This design was run with modified .lib files in place of the original ASAP7 PDK's. Gate delays, capacitances and power were changed (see the excerpt below), so these are not the results of the original ASAP7. The PDK's .lef, .gds and wire RC files are unchanged.

[config.mk]
export PLATFORM = asap7
export DESIGN_NAME = codec_cfg_seq
export DESIGN_NICKNAME = d
export VERILOG_FILES = /design/src/rtl/codec_cfg_pkg.sv /design/src/rtl/codec_cfg_seq.sv
export SDC_FILE = /design/constraint.sdc
export NUM_CORES = 1
export LEC_CHECK = 0
export BUFFER_PORTS_ARGS = -buffer_cell BUFx3_ASAP7_75t_R
export CAP_MARGIN = 10
export CORE_MARGIN = 1
export CORE_UTILIZATION = 40
export CORNER = WC
export DETAILED_ROUTE_END_ITERATION = 8
export HOLD_SLACK_MARGIN = 5.0
export PLACE_DENSITY_LB_ADDON = 0.12
export SETUP_SLACK_MARGIN = 20.0
export SKIP_LAST_GASP = 1
export SYNTH_ARGS = -nofsm -noshare
export SYNTH_HDL_FRONTEND = slang
export SYNTH_SLANG_ARGS = --single-unit
export WC_NLDM_LIB_FILES = /design/modified/asap7sc7p5t_AO_RVT_SS_nldm_211120.lib /design/modified/asap7sc7p5t_INVBUF_RVT_SS_nldm_220122.lib /design/modified/asap7sc7p5t_OA_RVT_SS_nldm_211120.lib /design/modified/asap7sc7p5t_SIMPLE_RVT_SS_nldm_211120.lib /design/modified/asap7sc7p5t_SEQ_RVT_SS_nldm_220123.lib
[constraint.sdc]
# times in ps, capacitances in fF
create_clock -name clk -period 1235 [get_ports clk]
set_input_delay 247 -clock clk [delete_from_list [all_inputs] [get_ports clk]]
set_output_delay 247 -clock clk [all_outputs]
set_load 5 [all_outputs]
[src/rtl/codec_cfg_pkg.sv]
// Shared types and constants for the WM8731 codec configuration sequencer.
package codec_cfg_pkg;

    typedef enum logic [2:0] {
        S_IDLE,
        S_BYTE0,
        S_BYTE1,
        S_BYTE2,
        S_GAP,
        S_CHECK,
        S_DONE,
        S_ERROR
    } state_t;

    // 7-bit device address 0x1A shifted left with the write bit (0) appended.
    localparam logic [7:0] C_DEV_ADDR_W = 8'h34;

    // One codec register write: 7-bit register address, 9-bit register value.
    typedef struct packed {
        logic [6:0] reg_addr;
        logic [8:0] reg_data;
    } entry_t;

    localparam int unsigned C_TABLE_LEN = 10;

    // Bring-up order: reset, power up, input/output levels, paths,
    // audio format, sample rate, then activate the digital interface last.
    localparam entry_t C_INIT_TABLE [C_TABLE_LEN] = '{
        '{reg_addr: 7'h0F, reg_data: 9'h000},  // reset
        '{reg_addr: 7'h06, reg_data: 9'h000},  // power: all blocks on
        '{reg_addr: 7'h00, reg_data: 9'h017},  // left line in, 0 dB
        '{reg_addr: 7'h01, reg_data: 9'h017},  // right line in, 0 dB
        '{reg_addr: 7'h02, reg_data: 9'h079},  // left headphone, 0 dB
        '{reg_addr: 7'h04, reg_data: 9'h012},  // analog path: DAC select, line in
        '{reg_addr: 7'h05, reg_data: 9'h000},  // digital path: no mute
        '{reg_addr: 7'h07, reg_data: 9'h002},  // format: I2S, 16 bit, slave
        '{reg_addr: 7'h08, reg_data: 9'h000},  // sample rate: normal mode
        '{reg_addr: 7'h09, reg_data: 9'h001}   // activate interface
    };

    // Table lookup; indices beyond the table return an all-zero entry.
    function automatic entry_t init_entry(input logic [7:0] idx);
        entry_t e;
        e = '0;
        if (idx < 8'(C_TABLE_LEN)) begin
            e = C_INIT_TABLE[idx[3:0]];
        end
        return e;
    endfunction

endpackage

[src/rtl/codec_cfg_seq.sv]
// Walks the codec init table, issuing one 3-byte I2C write per entry through
// an external byte engine, with NACK-driven retries and an idle gap after
// every transaction.
module codec_cfg_seq
    import codec_cfg_pkg::*;
#(
    parameter int unsigned C_NUM_REGS   = 10,
    parameter logic [15:0] C_GAP_CYCLES = 16'd512,
    parameter int unsigned C_MAX_RETRY  = 3
) (
    input  logic       clk,
    input  logic       rst,
    input  logic       start,
    output logic       busy,
    output logic       cfg_done,
    output logic       cfg_err,
    output logic [7:0] err_index,
    output logic       eng_go,
    output logic       eng_rnw,
    output logic [7:0] eng_wdata,
    input  logic       eng_done,
    input  logic       eng_ack
);

    state_t      state_reg,     state_next;
    logic [7:0]  index_reg,     index_next;
    logic [7:0]  retry_reg,     retry_next;
    logic [15:0] gap_cnt_reg,   gap_cnt_next;
    logic        ack_seen_reg,  ack_seen_next;
    logic        nack_flag_reg, nack_flag_next;
    logic        eng_go_reg,    eng_go_next;
    logic [7:0]  eng_wdata_reg, eng_wdata_next;
    logic        busy_reg,      busy_next;
    logic        cfg_done_reg,  cfg_done_next;
    logic        cfg_err_reg,   cfg_err_next;
    logic [7:0]  err_index_reg, err_index_next;

    entry_t cur_entry;
    assign cur_entry = init_entry(index_reg);

    // Next-state and next-output logic; outputs are derived from the state
    // being entered so that every output leaves the block from a flop.
    always_comb begin
        state_next     = state_reg;
        index_next     = index_reg;
        retry_next     = retry_reg;
        gap_cnt_next   = gap_cnt_reg;
        nack_flag_next = nack_flag_reg;
        eng_wdata_next = eng_wdata_reg;
        cfg_done_next  = cfg_done_reg;
        cfg_err_next   = cfg_err_reg;
        err_index_next = err_index_reg;

        // The ACK pulse follows the done pulse of the same byte, so a
        // coincident pair is treated as an acknowledged byte.
        if (eng_ack) begin
            ack_seen_next = 1'b1;
        end else if (eng_done) begin
            ack_seen_next = 1'b0;
        end else begin
            ack_seen_next = ack_seen_reg;
        end

        case (state_reg)
            S_IDLE: begin
                if (start) begin
                    index_next     = '0;
                    retry_next     = '0;
                    cfg_done_next  = 1'b0;
                    cfg_err_next   = 1'b0;
                    eng_wdata_next = C_DEV_ADDR_W;
                    state_next     = S_BYTE0;
                end
            end
            S_BYTE0: begin
                if (eng_done) begin
                    eng_wdata_next = cur_entry[15:8];
                    state_next     = S_BYTE1;
                end
            end
            S_BYTE1: begin
                if (eng_done) begin
                    nack_flag_next = nack_flag_reg | ~ack_seen_reg;
                    eng_wdata_next = cur_entry[7:0];
                    state_next     = S_BYTE2;
                end
            end
            S_BYTE2: begin
                if (eng_done) begin
                    nack_flag_next = nack_flag_reg | ~ack_seen_reg;
                    gap_cnt_next   = C_GAP_CYCLES - 16'd1;
                    state_next     = S_GAP;
                end
            end
            S_GAP: begin
                if (gap_cnt_reg == 16'd0) begin
                    // The last byte's ACK has long arrived by now.
                    nack_flag_next = nack_flag_reg | ~ack_seen_reg;
                    state_next     = S_CHECK;
                end else begin
                    gap_cnt_next = gap_cnt_reg - 16'd1;
                end
            end
            S_CHECK: begin
                if (!nack_flag_reg && index_reg == 8'(C_NUM_REGS - 1)) begin
                    cfg_done_next = 1'b1;
                    state_next    = S_DONE;
                end else if (!nack_flag_reg) begin
                    index_next     = index_reg + 8'd1;
                    retry_next     = '0;
                    eng_wdata_next = C_DEV_ADDR_W;
                    state_next     = S_BYTE0;
                end else if (retry_reg < 8'(C_MAX_RETRY)) begin
                    retry_next     = retry_reg + 8'd1;
                    eng_wdata_next = C_DEV_ADDR_W;
                    state_next     = S_BYTE0;
                end else begin
                    err_index_next = index_reg;
                    cfg_err_next   = 1'b1;
                    state_next     = S_ERROR;
                end
            end
            S_DONE:  state_next = S_IDLE;
            S_ERROR: state_next = S_IDLE;
            default: state_next = S_IDLE;
        endcase

        // A fresh attempt starts with a clean NACK history.
        if (state_next == S_BYTE0 && state_reg != S_BYTE0) begin
            nack_flag_next = 1'b0;
        end

        eng_go_next = (state_next == S_BYTE0) || (state_next == S_BYTE1) ||
                      (state_next == S_BYTE2);
        busy_next   = !((state_next == S_IDLE) || (state_next == S_DONE) ||
                        (state_next == S_ERROR));
    end

    // State, counters and registered outputs.
    always_ff @(posedge clk) begin
        if (rst) begin
            state_reg     <= S_IDLE;
            index_reg     <= '0;
            retry_reg     <= '0;
            gap_cnt_reg   <= '0;
            ack_seen_reg  <= 1'b0;
            nack_flag_reg <= 1'b0;
            eng_go_reg    <= 1'b0;
            eng_wdata_reg <= 8'h00;
            busy_reg      <= 1'b0;
            cfg_done_reg  <= 1'b0;
            cfg_err_reg   <= 1'b0;
            err_index_reg <= '0;
        end else begin
            state_reg     <= state_next;
            index_reg     <= index_next;
            retry_reg     <= retry_next;
            gap_cnt_reg   <= gap_cnt_next;
            ack_seen_reg  <= ack_seen_next;
            nack_flag_reg <= nack_flag_next;
            eng_go_reg    <= eng_go_next;
            eng_wdata_reg <= eng_wdata_next;
            busy_reg      <= busy_next;
            cfg_done_reg  <= cfg_done_next;
            cfg_err_reg   <= cfg_err_next;
            err_index_reg <= err_index_next;
        end
    end

    assign eng_go    = eng_go_reg;
    assign eng_rnw   = 1'b0;
    assign eng_wdata = eng_wdata_reg;
    assign busy      = busy_reg;
    assign cfg_done  = cfg_done_reg;
    assign cfg_err   = cfg_err_reg;
    assign err_index = err_index_reg;

endmodule

[asap7_excerpts/config.mk]
# Excerpt of asap7/config.mk
# A value set with ?= is a default, which the design's own settings replace.
export DONT_USE_CELLS          = *x1p*_ASAP7* *xp*_ASAP7*
export DONT_USE_CELLS          += SDF* ICG*
export IO_PLACER_H             ?= M4
export IO_PLACER_V             ?= M5
export MIN_ROUTING_LAYER       ?= M2
export MIN_CLK_ROUTING_LAYER   ?= M4
export MAX_ROUTING_LAYER       ?= M7
[asap7_excerpts/tech.lef]
# Excerpt of asap7/lef/asap7_tech_1x_201209.lef
LAYER M1
  TYPE ROUTING ;
  DIRECTION VERTICAL ;
  PITCH 0.036 ;
  WIDTH 0.018 ;
END M1
LAYER M2
  TYPE ROUTING ;
  DIRECTION HORIZONTAL ;
  WIDTH 0.018 ;
  PITCH 0.045 0.036 ;
END M2
LAYER M3
  TYPE ROUTING ;
  DIRECTION VERTICAL ;
  PITCH 0.036 ;
  WIDTH 0.018 ;
END M3
LAYER M4
  TYPE ROUTING ;
  DIRECTION HORIZONTAL ;
  PITCH 0.048 ;
  WIDTH 0.024 ;
END M4
LAYER M5
  TYPE ROUTING ;
  DIRECTION VERTICAL ;
  PITCH 0.048 ;
  WIDTH 0.024 ;
END M5
LAYER M6
  TYPE ROUTING ;
  DIRECTION HORIZONTAL ;
  PITCH 0.064 ;
  WIDTH 0.032 ;
END M6
LAYER M7
  TYPE ROUTING ;
  DIRECTION VERTICAL ;
  PITCH 0.064 ;
  WIDTH 0.032 ;
  TYPE ROUTING ;
  DIRECTION VERTICAL ;
END M7
# Excerpt of asap7/lef/asap7sc7p5t_28_R_1x_220121a.lef
SITE asap7sc7p5t
  CLASS CORE ;
  SIZE 0.054 BY 0.270 ;
END asap7sc7p5t
[asap7_excerpts/setRC.tcl]
# Excerpt of asap7/setRC.tcl
# kohm/um and fF/um, for estimates until the routed wires are extracted.
set_layer_rc -layer M2 -resistance 4.62311E-02 -capacitance 1.84542E-01
set_layer_rc -layer M3 -resistance 3.63251E-02 -capacitance 1.53955E-01
set_layer_rc -layer M4 -resistance 2.03083E-02 -capacitance 1.89434E-01
set_layer_rc -layer M5 -resistance 1.93005E-02 -capacitance 1.71593E-01
set_layer_rc -layer M6 -resistance 1.18619E-02 -capacitance 1.76146E-01
set_layer_rc -layer M7 -resistance 1.25311E-02 -capacitance 1.47030E-01
set_wire_rc -signal -resistance 3.23151E-02 -capacitance 1.73323E-01
set_wire_rc -clock -resistance 5.13971E-02 -capacitance 1.44549E-01
[asap7_excerpts/modified/cells.lib]
/* Modified .lib (not the original ASAP7 values) */
/* Excerpt of the modified library that the flow read. Cells: for some kinds of gate, the type with
   the most instances after synthesis of run 1. It also covers part of the worst setup path after
   synthesis of run 1. Some of that path's arcs have their delay table, with only the index points
   near the path's slews and loads. Where several tables fit an arc's edges, the slowest sets its
   delay; tables that set no delay on this path are left out. The other tables are samples, cut to
   their first index points. Units and nominal conditions, the same in each file, are given once.
   Everything else is left out. */
/* /design/modified/asap7sc7p5t_AO_RVT_SS_nldm_211120.lib (modified) */
library (asap7sc7p5t_AO_RVT_SS_nldm_211120) {
  delay_model : table_lookup;
  capacitive_load_unit (1,ff);
  leakage_power_unit : "1pW";
  time_unit : "1ps";
  voltage_unit : "1V";
  input_threshold_pct_fall : 50;
  input_threshold_pct_rise : 50;
  nom_voltage : 0.63;
  output_threshold_pct_fall : 50;
  output_threshold_pct_rise : 50;
  slew_lower_threshold_pct_fall : 10;
  slew_lower_threshold_pct_rise : 10;
  slew_upper_threshold_pct_fall : 90;
  slew_upper_threshold_pct_rise : 90;
  lu_table_template (delay_template_7x7_x1) {
    variable_1 : input_net_transition;
    variable_2 : total_output_net_capacitance;
  }
  cell (AO21x1_ASAP7_75t_R) {
    area : 0.08748;
    leakage_power () {
      value : 638.228;
    }
    pin (Y) {
      direction : output;
      function : "(A1 * A2) + (B)";
      max_capacitance : 46.08;
    }
    pin (A1) {
      direction : input;
      capacitance : 0.375589;
    }
    pin (A2) {
      direction : input;
      capacitance : 0.385624;
    }
    pin (B) {
      direction : input;
      capacitance : 0.386273;
    }
  }
  cell (AO31x2_ASAP7_75t_R) {
    area : 0.23328;
    pin (Y) {
      direction : output;
      function : "(A1 * A2 * A3) + (B)";
      max_capacitance : 92.16;
      timing () {
        related_pin : "B";
        timing_sense : positive_unate;
        timing_type : combinational;
        when : "(A1 * A2 * !A3)";
        cell_rise (delay_template_7x7_x1) {
          index_1 ("40, 80, 160, 320");
          index_2 ("1.44, 2.88");
          values ( \
            "47.5105, 54.2462", \
            "60.9043, 67.6544", \
            "80.76, 88.1415", \
            "110.334, 118.716" \
          );
        }
      }
    }
    pin (A1) {
      direction : input;
      capacitance : 0.74814;
    }
    pin (A2) {
      direction : input;
      capacitance : 0.695114;
    }
    pin (A3) {
      direction : input;
      capacitance : 0.688304;
    }
    pin (B) {
      direction : input;
      capacitance : 0.627231;
    }
  }
}
/* /design/modified/asap7sc7p5t_INVBUF_RVT_SS_nldm_220122.lib (modified) */
library (asap7sc7p5t_INVBUF_RVT_SS_nldm_211120) {
  lu_table_template (delay_template_7x7_x1) {
    variable_1 : input_net_transition;
    variable_2 : total_output_net_capacitance;
  }
  power_lut_template (power_template_7x7_x1) {
    variable_1 : input_transition_time;
    variable_2 : total_output_net_capacitance;
  }
  cell (BUFx2_ASAP7_75t_R) {
    area : 0.0729;
    leakage_power () {
      value : 735.501;
    }
    pin (Y) {
      direction : output;
      function : "A";
      max_capacitance : 92.16;
      timing () {
        related_pin : "A";
        timing_sense : positive_unate;
        timing_type : combinational;
        cell_rise (delay_template_7x7_x1) {
          index_1 ("20, 40, 80");
          index_2 ("5.76, 11.52");
          values ( \
            "67.7082, 95.9303", \
            "78.0283, 106.124", \
            "93.8341, 122.128" \
          );
        }
      }
      internal_power () {
        related_pin : "A";
        rise_power (power_template_7x7_x1) {
          index_1 ("5, 10");
          index_2 ("1.44, 2.88");
          values ( \
            "0.146519, 0.153193", \
            "0.144494, 0.150944" \
          );
        }
      }
    }
    pin (A) {
      direction : input;
      capacitance : 0.390005;
    }
  }
  cell (INVx1_ASAP7_75t_R) {
    area : 0.04374;
    leakage_power () {
      value : 452.581;
    }
    pin (Y) {
      direction : output;
      function : "!A";
      max_capacitance : 46.08;
      timing () {
        related_pin : "A";
        timing_sense : negative_unate;
        timing_type : combinational;
        cell_rise (delay_template_7x7_x1) {
          index_1 ("5, 10");
          index_2 ("0.72, 1.44");
          values ( \
            "16.1957, 23.836", \
            "19.08, 26.7729" \
          );
        }
      }
      internal_power () {
        related_pin : "A";
        rise_power (power_template_7x7_x1) {
          index_1 ("5, 10, 20");
          index_2 ("0.72, 1.44");
          values ( \
            "0.106425, 0.108068", \
            "0.103383, 0.105725", \
            "0.0998968, 0.101516" \
          );
        }
      }
    }
    pin (A) {
      direction : input;
      capacitance : 0.451437;
    }
  }
}
/* /design/modified/asap7sc7p5t_OA_RVT_SS_nldm_211120.lib (modified) */
library (asap7sc7p5t_OA_RVT_SS_nldm_211120) {
  lu_table_template (delay_template_7x7_x1) {
    variable_1 : input_net_transition;
    variable_2 : total_output_net_capacitance;
  }
  cell (OA211x2_ASAP7_75t_R) {
    area : 0.11664;
    leakage_power () {
      value : 1616.2;
    }
    pin (Y) {
      direction : output;
      function : "(A1 * B * C) + (A2 * B * C)";
      max_capacitance : 92.16;
    }
    pin (A1) {
      direction : input;
      capacitance : 0.393691;
    }
    pin (A2) {
      direction : input;
      capacitance : 0.418821;
    }
    pin (B) {
      direction : input;
      capacitance : 0.3175;
    }
    pin (C) {
      direction : input;
      capacitance : 0.326386;
    }
  }
  cell (OA21x2_ASAP7_75t_R) {
    area : 0.10206;
    pin (Y) {
      direction : output;
      function : "(A1 * B) + (A2 * B)";
      max_capacitance : 92.16;
      timing () {
        related_pin : "A1";
        timing_sense : positive_unate;
        timing_type : combinational;
        cell_rise (delay_template_7x7_x1) {
          index_1 ("20, 40, 80");
          index_2 ("1.44, 2.88");
          values ( \
            "45.3831, 52.8425", \
            "53.8215, 61.2547", \
            "67.2281, 74.8057" \
          );
        }
      }
    }
    pin (A1) {
      direction : input;
      capacitance : 0.446314;
    }
    pin (A2) {
      direction : input;
      capacitance : 0.472344;
    }
    pin (B) {
      direction : input;
      capacitance : 0.462499;
    }
  }
  cell (OA221x2_ASAP7_75t_R) {
    area : 0.23328;
    pin (Y) {
      direction : output;
      function : "(A1 * B1 * C) + (A1 * B2 * C) + (A2 * B1 * C) + (A2 * B2 * C)";
      max_capacitance : 92.16;
      timing () {
        related_pin : "C";
        timing_sense : positive_unate;
        timing_type : combinational;
        when : "(A1 * !A2 * B1 * !B2)";
        cell_rise (delay_template_7x7_x1) {
          index_1 ("10, 20, 40");
          index_2 ("1.44, 2.88");
          values ( \
            "40.7979, 48.366", \
            "44.834, 52.3743", \
            "52.397, 59.9393" \
          );
        }
      }
    }
    pin (A1) {
      direction : input;
      capacitance : 0.698955;
    }
    pin (A2) {
      direction : input;
      capacitance : 0.750547;
    }
    pin (B1) {
      direction : input;
      capacitance : 0.683028;
    }
    pin (B2) {
      direction : input;
      capacitance : 0.737029;
    }
    pin (C) {
      direction : input;
      capacitance : 0.730254;
    }
  }
}
/* /design/modified/asap7sc7p5t_SIMPLE_RVT_SS_nldm_211120.lib (modified) */
library (asap7sc7p5t_SIMPLE_RVT_SS_nldm_211120) {
  lu_table_template (delay_template_7x7_x1) {
    variable_1 : input_net_transition;
    variable_2 : total_output_net_capacitance;
  }
  cell (AND3x1_ASAP7_75t_R) {
    area : 0.08748;
    leakage_power () {
      value : 693.588;
    }
    pin (Y) {
      direction : output;
      function : "(A * B * C)";
      max_capacitance : 46.08;
      timing () {
        related_pin : "C";
        timing_sense : positive_unate;
        timing_type : combinational;
        cell_rise (delay_template_7x7_x1) {
          index_1 ("40, 80, 160");
          index_2 ("0.72, 1.44");
          values ( \
            "55.2533, 63.1498", \
            "63.4372, 71.5549", \
            "75.9366, 84.4342" \
          );
        }
      }
    }
    pin (A) {
      direction : input;
      capacitance : 0.471854;
    }
    pin (B) {
      direction : input;
      capacitance : 0.439574;
    }
    pin (C) {
      direction : input;
      capacitance : 0.438895;
    }
  }
  cell (NAND2x1_ASAP7_75t_R) {
    area : 0.08748;
    leakage_power () {
      value : 520.149;
    }
    pin (Y) {
      direction : output;
      function : "(!A) + (!B)";
      max_capacitance : 46.08;
      timing () {
        related_pin : "A";
        timing_sense : negative_unate;
        timing_type : combinational;
        cell_rise (delay_template_7x7_x1) {
          index_1 ("5, 10, 20");
          index_2 ("0.72, 1.44");
          values ( \
            "20.8328, 27.4385", \
            "23.1211, 29.7836", \
            "28.0446, 34.6667" \
          );
        }
      }
    }
    pin (A) {
      direction : input;
      capacitance : 0.749168;
    }
    pin (B) {
      direction : input;
      capacitance : 0.7488;
    }
  }
  cell (NOR2x1_ASAP7_75t_R) {
    area : 0.08748;
    leakage_power () {
      value : 933.246;
    }
    pin (Y) {
      direction : output;
      function : "(!A * !B)";
      max_capacitance : 46.08;
      timing () {
        related_pin : "A";
        timing_sense : negative_unate;
        timing_type : combinational;
        cell_rise (delay_template_7x7_x1) {
          index_1 ("5, 10, 20");
          index_2 ("0.72, 1.44, 2.88");
          values ( \
            "13.8053, 18.4089, 27.5156", \
            "15.421, 20.0588, 29.2029", \
            "18.2182, 22.8906, 32.0904" \
          );
        }
      }
    }
    pin (A) {
      direction : input;
      capacitance : 0.799174;
    }
    pin (B) {
      direction : input;
      capacitance : 0.812306;
    }
  }
  cell (OR3x1_ASAP7_75t_R) {
    area : 0.08748;
    leakage_power () {
      value : 552.8;
    }
    pin (Y) {
      direction : output;
      function : "(A) + (B) + (C)";
      max_capacitance : 46.08;
      timing () {
        related_pin : "A";
        timing_sense : positive_unate;
        timing_type : combinational;
        cell_rise (delay_template_7x7_x1) {
          index_1 ("5, 10, 20");
          index_2 ("0.72, 1.44, 2.88");
          values ( \
            "20.4058, 25.5754, 35.4813", \
            "22.2558, 27.4507, 37.4033", \
            "25.945, 31.1124, 40.9518" \
          );
        }
      }
    }
    pin (A) {
      direction : input;
      capacitance : 0.378934;
    }
    pin (B) {
      direction : input;
      capacitance : 0.352523;
    }
    pin (C) {
      direction : input;
      capacitance : 0.352883;
    }
  }
  cell (TIELOx1_ASAP7_75t_R) {
    area : 0.04374;
    leakage_power () {
      value : 0.929536;
    }
    pin (L) {
      direction : output;
      function : "0";
    }
  }
  cell (XNOR2x2_ASAP7_75t_R) {
    area : 0.16038;
    leakage_power () {
      value : 1574.38;
    }
    pin (Y) {
      direction : output;
      function : "(A * B) + (!A * !B)";
      max_capacitance : 92.16;
      timing () {
        related_pin : "A";
        timing_sense : positive_unate;
        timing_type : combinational;
        when : "B";
        cell_rise (delay_template_7x7_x1) {
          index_1 ("5, 10");
          index_2 ("1.44, 2.88");
          values ( \
            "34.1595, 40.4636", \
            "35.5771, 41.8835" \
          );
        }
      }
    }
    pin (A) {
      direction : input;
      capacitance : 0.685665;
    }
    pin (B) {
      direction : input;
      capacitance : 0.652681;
    }
  }
}
/* /design/modified/asap7sc7p5t_SEQ_RVT_SS_nldm_220123.lib (modified) */
library (asap7sc7p5t_SEQ_RVT_SS_nldm_220123) {
  lu_table_template (delay_template_7x7) {
    variable_1 : input_net_transition;
    variable_2 : total_output_net_capacitance;
  }
  power_lut_template (passive_power_template_7x1) {
    variable_1 : input_transition_time;
  }
  cell (DFFHQNx1_ASAP7_75t_R) {
    area : 0.2916;
    leakage_power () {
      value : 2140.8;
    }
    pin (QN) {
      direction : output;
      function : "IQN";
      max_capacitance : 46.08;
      timing () {
        related_pin : "CLK";
        timing_sense : non_unate;
        timing_type : rising_edge;
        cell_rise (delay_template_7x7) {
          index_1 ("5, 10, 20");
          index_2 ("0.72, 1.44");
          values ( \
            "118.497, 131.64", \
            "121.605, 134.739", \
            "127.935, 141.06" \
          );
        }
      }
    }
    pin (CLK) {
      direction : input;
      capacitance : 0.30818;
      internal_power () {
        when : "(!D * !QN)";
        fall_power (passive_power_template_7x1) {
          index_1 ("5, 10");
          values ( \
            "0.401659, 0.399787" \
          );
        }
      }
    }
    pin (D) {
      direction : input;
      capacitance : 0.362061;
    }
    ff (IQN,IQNN) {
      clocked_on : "CLK";
      next_state : "!D";
    }
  }
}
# results with the modified .lib
# After elaboration in Yosys (flattened, before gate mapping)
# Memories as Yosys holds them, arrays and structs flattened.
# Index checks and enable logic that the tools add are counted.
# totals
regBits	57
rom_bits	256
input_bits	5
output_inout_bits	21
word_cells	120
memories	1
# mem_list
name	words	word_bits	rd	rd_clocked_by_memory_dff	write_ports	line	text
(no name shown)	16	16	1	0	0	codec_cfg_pkg.sv:46	e = C_INIT_TABLE[idx[3:0]];
# op_classes
addsub	3
magnitude_cmp	3
n_eq_ne	27
n_mux	42
bitwise	5
n_reduce_logical	27
# ops
op	n
$mux W8	12
$mux W16	5
$pmux W16 S2	1
$pmux W8 S2	2
$pmux W8 S4	1
$mux W3	8
$ne A2 B2 Y1 const B	11
$pmux W3 S7	1
$eq A3 B3 Y1 const B	6
$add A8 B1 Y8 const B	2
$logic_not A16 Y1	1
$sub A16 B1 Y16 const B	1
$eq A3 B2 Y1 const B	4
$reduce_and A4 Y1	3
$mux W1	9
$reduce_and A3 Y1	3
$eq A8 B4 Y1 const B	1
$lt A8 B2 Y1 const B	1
$lt A8 B4 Y1 const B	1
$reduce_bool A2 Y1	4
$eq A3 B1 Y1 const B	2
$logic_not A3 Y1	2
$pmux W1 S2	3
$reduce_and A6 Y1	1
other kinds (13)	22

# Logic depth before layout (Yosys ltp)
# Gate-level depths: netlist of run 1.
# depth
word_depth	9
depth_mapped	9
depth_no_buf	5

# Worst setup path before layout of run 1
# OpenSTA, ideal clock, no wires.
# synth_timing
kind	in2reg
start	input port start
end	register retry_reg[0]
arrival_ps	624.8
path_slack_ps	560.1
path_stages	6
n_path_buf	1
path_cell_list	AND4x1 > AO31x2 > OA221x2 > BUFx2 > AND3x1 > OA21x2
# synth_between
elab_chain_cells	2
# synth_rtl
item	line	text
start, declared	codec_cfg_seq.sv:13	input logic start,
$ne A2 B2 Y1 (no line)	--	
$reduce_and A4 Y1 (no line)	--	
end signal, assigned	codec_cfg_seq.sv:157	retry_reg <= retry_next;
end, declared	codec_cfg_seq.sv:27	logic [7:0] retry_reg, retry_next;
# Every way passes these cells.
# A chain may end at the register's enable or synchronous reset.

# Final worst setup path of run 1
# layout_timing
start	register state_reg[1]
end	register gap_cnt_reg[8]
# layout_between
elab_chain_cells	3
# layout_rtl
item	line	text
start, declared	codec_cfg_seq.sv:25	state_t state_reg, state_next;
start signal, assigned	codec_cfg_seq.sv:155	state_reg <= state_next;
$eq A3 B3 Y1 or $eq A3 B2 Y1 (tied branches)	codec_cfg_seq.sv:64	case (state_reg)
$ne A2 B2 Y1 (no line) or $reduce_bool A2 Y1 (tied branches)	--	
$reduce_and A3 Y1 (no line)	--	
end signal, assigned	codec_cfg_seq.sv:158	gap_cnt_reg <= gap_cnt_next;
end, declared	codec_cfg_seq.sv:28	logic [15:0] gap_cnt_reg, gap_cnt_next;
# Parallel ways exist; a longest one is shown, timed or not.

# Use of the excerpt's cells after synthesis of run 1
# synth_cells_by_type
cell	n	total_area_um2
DFFHQNx1	56	16.330
INVx1	51	2.231
BUFx2	37	2.697
AND3x1	23	2.012
NAND2x1	22	1.925
OR3x1	21	1.837
OA211x2	19	2.216
OA21x2	18	1.837
AO21x1	16	1.400
NOR2x1	16	1.400
AO31x2	2	0.467
OA221x2	2	0.467
XNOR2x2	2	0.321
TIELOx1	1	0.044
types not in the excerpt (22)	97	11.649
all cells	383	46.831

# Worst setup path after synthesis of run 1, arc by arc
# OpenSTA, ideal clock, no wires.
# synth_launch
kind	in2reg
port_arrival_ps	247.0
# synth_arcs
cell	pins	edge_in_out	in_slew_ps	fanout	load_cap_fF	arc_delay_ps
AND4x1	D->Y	rise->rise	0.0	6	3.68	87.4
AO31x2	B->Y	rise->rise	85.8	1	0.73	59.0
OA221x2	C->Y	rise->rise	20.5	6	2.77	52.0
BUFx2	A->Y	rise->rise	36.7	10	6.19	78.5
AND3x1	C->Y	rise->rise	74.7	1	0.44	59.2
OA21x2	A1->Y	rise->rise	24.5	1	0.36	41.7
# synth_path_end
arrival_ps	624.8
required_ps	1184.9
path_slack_ps	560.1

# results with the modified .lib
==> summary.log, run 1 <==
qor: floorplan.die-area 164 µm²
qor: worst_setup_path.worst_ep_required_time 1332 ps
qor: floorplan.height_of_the_die 12.8 µm
qor: worst_setup_path.worstSetupEndpointType flop
qor: finish.post_route_cells_drive_above_1_share 0.259
qor: floorplan.initial_core_util 0.414
qor: timing.maxClockFrequency 1.24 GHz
qor: finish.area_of_all_placed_cells_without_fillers 48.5 µm²
qor: yosys.postSynthRegisterBits 56
qor: yosys.yosys-top-cells-area DFFHQNx1 35%, BUFx2 5.8%, INVx1 4.8%
qor: detailed_routing.post-route-drc-count 0
qor: finish.layout.area.seq 16.3 µm²
qor: finish.num_antenna_cells 0
qor: timing.max_slew.worst_pin.slew 222 ps
qor: pwr.power 0.0000758 W
qor: yosys.synth_area_per_cell 0.122 µm²
qor: finish.multi_input_area 24.4 µm²
qor: timing.fin_tns_setup 0 ps
qor: timing.rsz_0062_raised_after_global_routing no
qor: yosys.syn-cell-area 46.8 µm²
qor: floorplan.design.core.area 113 µm²
qor: floorplan.die_width 12.8 µm
qor: global_routing.globalRouteOverflowTotal 0
qor: clock_tree.tritoncts.num_buffers 5
qor: clock_tree.cts.htree.levels 2
qor: finish.area_growth_syn_to_layout 3.55%
qor: timing.min_tclk_post_route 807 ps
qor: run.max_cap_violations 0
qor: detailed_routing.route.layer.m2.wl 407 µm
qor: place.numPortBuffers 23
qor: clock_tree.clk_pin_slew_worst_paths 56 ps
qor: floorplan.io_pins 26
qor: global_routing.wire_length_of_the_first_global_routing_pass 1320 µm
qor: worst_setup_path.nature_of_the_critical_path_startpoint flop
qor: finish.highest_count_cells_in_the_layout_ignoring_fill_and_taps 56 x DFFHQNx1, 50 x INVx1, 23 x AND3x1, 23 x BUFx3, 22 x NAND2x1
qor: place.global_placer_s_final_weighted_congestion 0.566
qor: clock_tree.cts-hold-fix-buffers 0
qor: worst_setup_path.timing.setup.critical_path_class reg2reg
qor: global_routing.first_global_vias 2747
qor: detailed_routing.ant_nets 0
qor: finish.layout.cells.most_common DFFHQNx1
qor: clock_tree.cts_resized 0
qor: detailed_routing.drt-total-wl 828 µm
qor: clock_tree.root_driver BUFx4
qor: detailed_routing.dr_wl_m3 350 µm
qor: place.post-dp-hpwl 581 µm
qor: clock_tree.cts_setup_buffers 0
qor: finish.flip_flop_count_of_the_largest_register_after_layout 16
qor: timing.slew_violations 0
qor: min_path.min_path_type reg2reg
qor: detailed_routing.post_drt_wl_per_cell 1.84 µm
qor: worst_setup_path.crit_start state_reg[1]$_SDFF_PP0_
qor: finish.layout.nets 375
qor: clock_tree.clock_sinks 56
qor: detailed_routing.dr.first_iter.drc_count 90
qor: place.post-place-cells 441
qor: clock_tree.cts_tree done
qor: yosys.dominantRegCellSynth DFFHQNx1
qor: worst_setup_path.cp_data_arrival_time 903 ps
qor: detailed_routing.vias_per_cell 6.95
qor: floorplan.core.rowCount 39
qor: detailed_routing.route.vias.total 3122
qor: global_routing.grt_max_degree 28
qor: timing.fin_worst_skew 7.49 ps
qor: yosys.synth_largest_type_area_fraction 0.349
qor: worst_setup_path.timing.rr.start state_reg[1]$_SDFF_PP0_
qor: yosys.synth_cells 383
qor: global_routing.global_route.usage.total 0.0610
qor: timing.final_hold_viol_count 0
qor: yosys.yosysTopAreaCell DFFHQNx1
qor: finish.fillers 571
qor: detailed_routing.dr.pass1.iters 3
qor: clock_tree.clock_tree.buffer_depth 2
qor: pwr.leakage 353 nW
qor: timing.post_route_fraction_of_the_period_consumed_by_the_critical_path 0.653
qor: outcome.run_status finished clean
qor: yosys.post_synth_num_cell_types 36
qor: timing.timing.final.setup_violations 0
qor: yosys.async_flop_share 0
qor: place.placed_cell_area 47.7 µm²
qor: worst_setup_path.cp_max_fo 19
qor: min_path.worst_hold_startpoint retry_reg[1]$_SDFFE_PP0P_
qor: timing.finalHoldWorstSlack 119 ps
qor: yosys.sequential_share_of_the_synthesized_area 0.349
qor: pwr.power-per-cell-area 1560 mW/mm²
qor: clock_tree.clock_latency_on_the_worst_skew_pair 127 ps
qor: yosys.yosys_warnings 1
qor: detailed_routing.wl_m4 57 µm
qor: pwr.vdd_ir_drop_max 694 µV
qor: timing.slew-limit-headroom 0.306
qor: finish.stdcell_count 449
## cell families after synthesis
| group | count (synthesis) | share of synthesized area |
|---|---|---|
| flops | 56 | 0.349 |
| simple gates | 127 | 0.252 |
| buf+inv | 97 | 0.129 |
| compound gates | 99 | 0.259 |
| other cells | 1 | 0.000934 |
| xor+xnor | 3 | 0.0103 |
## layout make-up
cell class	instances	area share
Tap cell	78	0.0469
Timing Repair Buffer	25	0.0475
Sequential cell	56	0.337
Multi-Input combinational cell	229	0.504
Tie cell	2	0.00180
Clock buffer	8	0.0171
Inverter	51	0.0463
## worst paths after layout
| kind | end | slack (ps) | depth (start not counted) |
|---|---|---|---|
| worst max-delay path | gap_cnt_reg[8]$_SDFFE_PP0P_ | 428 | 5 |
| worst min-delay path | retry_reg[1]$_SDFFE_PP0P_ | 119 | 1 |
| worst max register to register | gap_cnt_reg[8]$_SDFFE_PP0P_ | 428 | 5 |
| worst min register to register | retry_reg[1]$_SDFFE_PP0P_ | 119 | 1 |
## layer usage
| metal | part of all wire | vias up | global-route usage |
|---|---|---|---|
| M1 | - | 1286 | - |
| M2 | 0.49 | 1722 | 0.165 |
| M3 | 0.42 | 101 | 0.103 |
| M4 | 0.069 | 13 | 0.0182 |
| M5 | 0.014 | 0 | 0.0138 |
| M6 | 0 | 0 | 0 |
| M7 | 0 | - | 0 |
## Yosys cell counts, drive strengths merged (9+ instances only)
| cell type | n |
|---|---|
| DFFHQN | 56 |
| INV | 51 |
| BUF | 46 |
| AND3 | 23 |
| NAND2 | 22 |
| OR3 | 21 |
| OA211 | 19 |
| OA21 | 18 |
| AO21 | 16 |
| NOR2 | 16 |
| AND4 | 15 |
| AOI21 | 13 |
| OAI21 | 12 |
| AND2 | 10 |
| OR4 | 9 |
## where the power goes
group          total [W]  switching (W)  leakage [nW]  internal [W]
clock          0.0000197      0.0000100          5.24    0.00000968
sequential     0.0000406     0.00000112          98.2     0.0000394
combinational  0.0000154     0.00000925           249    0.00000595
total          0.0000758      0.0000204           353     0.0000551
## worst max-delay path, stage by stage, from the launching register on
cell and delay [ps]:
DFFHQNx1 237, INVx1 125, OR3x1 143, OAI21x1 137
OA211x2 88, OA21x2 45
## through the flow
step	utilization	setup WS, ps
3_3_place_gp	0.421	471
4_1_cts	0.429	440
5_1_grt	0.429	399
2_1_floorplan	-	560
3_5_place_dp	0.421	452
6_report	0.429	428
No activity file was read; power rests on OpenSTA's default activity.
==> run 2, diff against run 1 <==
==> constraint.sdc (replaced) <==
# times in ps, capacitances in fF
create_clock -name clk -period 821 [get_ports clk]
set_input_delay 164.2 -clock clk [delete_from_list [all_inputs] [get_ports clk]]
set_output_delay 164.2 -clock clk [all_outputs]
set_load 5 [all_outputs]
# results with the modified .lib
==> summary.log, run 2 (synthesis gave the netlist of run 1 again) <==
qor: outcome.run_status finished clean [unchanged]
qor: pwr.cell_internal_pwr 0.0000837 W [was 0.0000551 W]
qor: pwr.comb_power_share 0.203 [was 0.204]
qor: clock_tree.cts_setup_buffers 0 [unchanged]
qor: clock_tree.cts-hold-fix-buffers 0 [unchanged]
qor: timing.post_route_fraction_of_the_period_consumed_by_the_critical_path 0.890 [was 0.653]
qor: detailed_routing.route.vias.total 3096 [was 3122]
qor: place.post-dp-hpwl 590 µm [was 581 µm]
qor: global_routing.wire_length_of_the_first_global_routing_pass 1380 µm [was 1320 µm]
qor: global_routing.globalRouteOverflowTotal 0 [unchanged]
qor: worst_setup_path.worst_ep_required_time 965 ps [was 1332 ps]
qor: timing.min_tclk_post_route 731 ps [was 807 ps]
qor: worst_setup_path.timing.setup.critical_path_class reg2reg [unchanged]
qor: finish.area_of_all_placed_cells_without_fillers 49.3 µm² [was 48.5 µm²]
qor: clock_tree.clock_latency_on_the_worst_skew_pair 132 ps [was 127 ps]
qor: pwr.power-per-cell-area 2360 mW/mm² [was 1560 mW/mm²]
qor: timing.timing.final.setup_violations 0 [unchanged]
qor: clock_tree.clock_sinks 56 [unchanged]
qor: detailed_routing.ant_nets 0 [unchanged]
qor: timing.maxClockFrequency 1.37 GHz [was 1.24 GHz]
qor: finish.post_route_cells_drive_above_1_share 0.269 [was 0.259]
qor: pwr.vdd_ir_drop_max 1270 µV [was 694 µV]
qor: finish.layout.cells.most_common DFFHQNx1 [unchanged]
qor: finish.area_growth_syn_to_layout 5.26% [was 3.55%]
qor: floorplan.die_width 12.8 µm [unchanged]
qor: worst_setup_path.timing.critical_path.depth 5 [unchanged]
qor: worst_setup_path.reg2reg_slack 90 ps [was 428 ps]
qor: clock_tree.clk_pin_slew_worst_paths 58 ps [was 56 ps]
qor: worst_setup_path.crit_slowest_cell DFFHQNx1 [unchanged]
qor: timing.slew-limit-headroom 0.355 [was 0.306]
qor: worst_setup_path.timing.rr.start gap_cnt_reg[0]$_SDFFE_PP0P_ [was state_reg[1]$_SDFF_PP0_]
qor: floorplan.height_of_the_die 12.8 µm [unchanged]
qor: timing.final_hold_viol_count 0 [unchanged]
qor: timing.finalHoldWorstSlack 58.5 ps [was 119 ps]
qor: clock_tree.clock_tree.buffer_depth 2 [unchanged]
qor: clock_tree.cts_resized 0 [unchanged]
qor: worst_setup_path.critPathBufInv 0 [was 1]
qor: place.placed_cell_area 48.4 µm² [was 47.7 µm²]
qor: timing.fin_tns_setup 0 ps [unchanged]
qor: worst_setup_path.crit_path_max_incr_delay 201 ps [was 237 ps]
qor: worst_setup_path.timing.reg2reg.worst_path_depth 5 [unchanged]
qor: worst_setup_path.cp_data_arrival_time 875 ps [was 903 ps]
qor: detailed_routing.post_drt_wl_per_cell 1.84 µm [about the same]
qor: place.numPortBuffers 23 [unchanged]
qor: clock_tree.root_driver BUFx4 [unchanged]
qor: detailed_routing.drt-total-wl 835 µm [was 828 µm]
qor: floorplan.io_pins 26 [unchanged]
qor: worst_setup_path.worstSetupEndpointType flop [unchanged]
qor: pwr.swShare 0.277 [was 0.269]
qor: timing.max_slew.worst_pin.slew 207 ps [was 222 ps]
qor: detailed_routing.vias_per_cell 6.82 [was 6.95]
qor: worst_setup_path.timing.rr.end gap_cnt_reg[8]$_SDFFE_PP0P_ [unchanged]
qor: clock_tree.cts_tree done [unchanged]
qor: timing.rsz_0062_raised_after_global_routing no [unchanged]
qor: clock_tree.cts.htree.levels 2 [unchanged]
qor: floorplan.design.core.area 113 µm² [unchanged]
qor: worst_setup_path.cp_max_fo 10 [was 19]
qor: timing.fin_worst_skew 7.00 ps [was 7.49 ps]
qor: worst_setup_path.worst_path_dominant_cell_family simple AND/OR/NAND/NOR gates [was compound AO/OA/AOI/OAI gates]
qor: min_path.worst_hold_path_ep ack_seen_reg$_SDFFE_PP0P_ [was retry_reg[1]$_SDFFE_PP0P_]
qor: floorplan.initial_core_util 0.414 [unchanged]
qor: detailed_routing.dr.first_iter.drc_count 69 [was 90]
qor: floorplan.die-area 164 µm² [unchanged]
qor: min_path.worst_hold_startpoint eng_ack [was retry_reg[1]$_SDFFE_PP0P_]
qor: pwr.leakage 363 nW [was 353 nW]
qor: pwr.power 0.000116 W [was 0.0000758 W]
qor: floorplan.core.rowCount 39 [unchanged]
qor: finish.flip_flop_count_of_the_largest_register_after_layout 16 [unchanged]
qor: pwr.total_switching_power 0.0000322 W [was 0.0000204 W]
qor: finish.num_antenna_cells 0 [unchanged]
qor: run.max_cap_violations 0 [unchanged]
qor: place.global_placer_s_final_weighted_congestion 0.529 [was 0.566]
qor: clock_tree.tritoncts.num_buffers 5 [unchanged]
qor: worst_setup_path.most_numerous_cell_on_the_critical_path AND4x1
qor: timing.slew_violations 0 [unchanged]
qor: global_routing.grt_max_degree 24 [was 28]
qor: pwr.power.share.sequential 0.524 [was 0.536]
qor: min_path.cell_depth_of_the_worst_min_delay_path 2 [was 1]
qor: min_path.min_path_type in2reg [was reg2reg]
qor: worst_setup_path.nature_of_the_critical_path_startpoint flop [unchanged]
qor: global_routing.first_global_vias 2913 [was 2747]
qor: detailed_routing.post-route-drc-count 0 [unchanged]
qor: finish.highest_count_cells_in_the_layout_ignoring_fill_and_taps 56 x DFFHQNx1, 50 x INVx1, 23 x AND3x1, 23 x BUFx3, 22 x NAND2x1 [unchanged]
qor: worst_setup_path.cp_cell_sequence AND4x1, AND4x1, OAI21x1, OA211x2, OA21x2 [was INVx1, OR3x1, OAI21x1, OA211x2, OA21x2]
qor: global_routing.global_route.usage.total 0.0643 [was 0.0610]
qor: pwr.clock_power_share 0.273 [was 0.260]
qor: detailed_routing.dr.pass1.iters 2 [was 3]
qor: finish.layout.nets 380 [was 375]
==> run 2: changes by cell type in the layout (fill, tap and decap cells not counted), sizes merged <==
cell,delta
BUF,+3
INV,+2
==> run 2: layout make-up <==
class                      instances  area [µm²]
tap                               78        2.27
sequential                        56        16.3
clock inverter                     2       0.131
inverter                          51        2.25
tie                                2      0.0875
clock buffer                       6       0.773
timing repair buffer              30        3.03
multi-input combinational        229        24.4
fill                             585        63.9
==> run 2: how the worst max path moves through the flow <==
stage	startpoint	endpoint	slack [ps]
after floorplan	state_reg[1]$_SDFF_PP0_	eng_wdata[4]$_SDFFE_PP0P_	184
after global routing	gap_cnt_reg[0]$_SDFFE_PP0P_	gap_cnt_reg[8]$_SDFFE_PP0P_	60
after CTS	gap_cnt_reg[0]$_SDFFE_PP0P_	gap_cnt_reg[8]$_SDFFE_PP0P_	92
after global placement	gap_cnt_reg[0]$_SDFFE_PP0P_	gap_cnt_reg[8]$_SDFFE_PP0P_	105
final	gap_cnt_reg[0]$_SDFFE_PP0P_	gap_cnt_reg[8]$_SDFFE_PP0P_	90
after detailed placement	gap_cnt_reg[0]$_SDFFE_PP0P_	gap_cnt_reg[8]$_SDFFE_PP0P_	95
==> run 2: routing by layer <==
metal,vias up,GRT usage,routed length [µm],share of wire
M1,1296,-,-,-
M2,1669,0.163,402,0.48
M3,116,0.112,356,0.43
M4,15,0.0267,63,0.075
M5,0,0.0150,12,0.014
M6,0,0,0,0
M7,-,0,0,0
==> run 2: power by group through the flow <==
stage          combinational [W]  clock [W]  sequential [W]
2_1_floorplan          0.0000210          0       0.0000628
3_3_place_gp           0.0000238          0       0.0000633
3_5_place_dp           0.0000237          0       0.0000633
4_1_cts                0.0000239  0.0000325       0.0000609
5_1_grt                0.0000251  0.0000342       0.0000611
6_report               0.0000236  0.0000317       0.0000609
==> run 2: through the flow <==
step,worst slack (ps),std cells,util
after global placement,105,446,0.428
after global routing,60.2,454,0.436
after floorplan,184,384,-
after detailed placement,94.9,446,0.428
final,90.1,454,0.436
after CTS,92.1,454,0.436
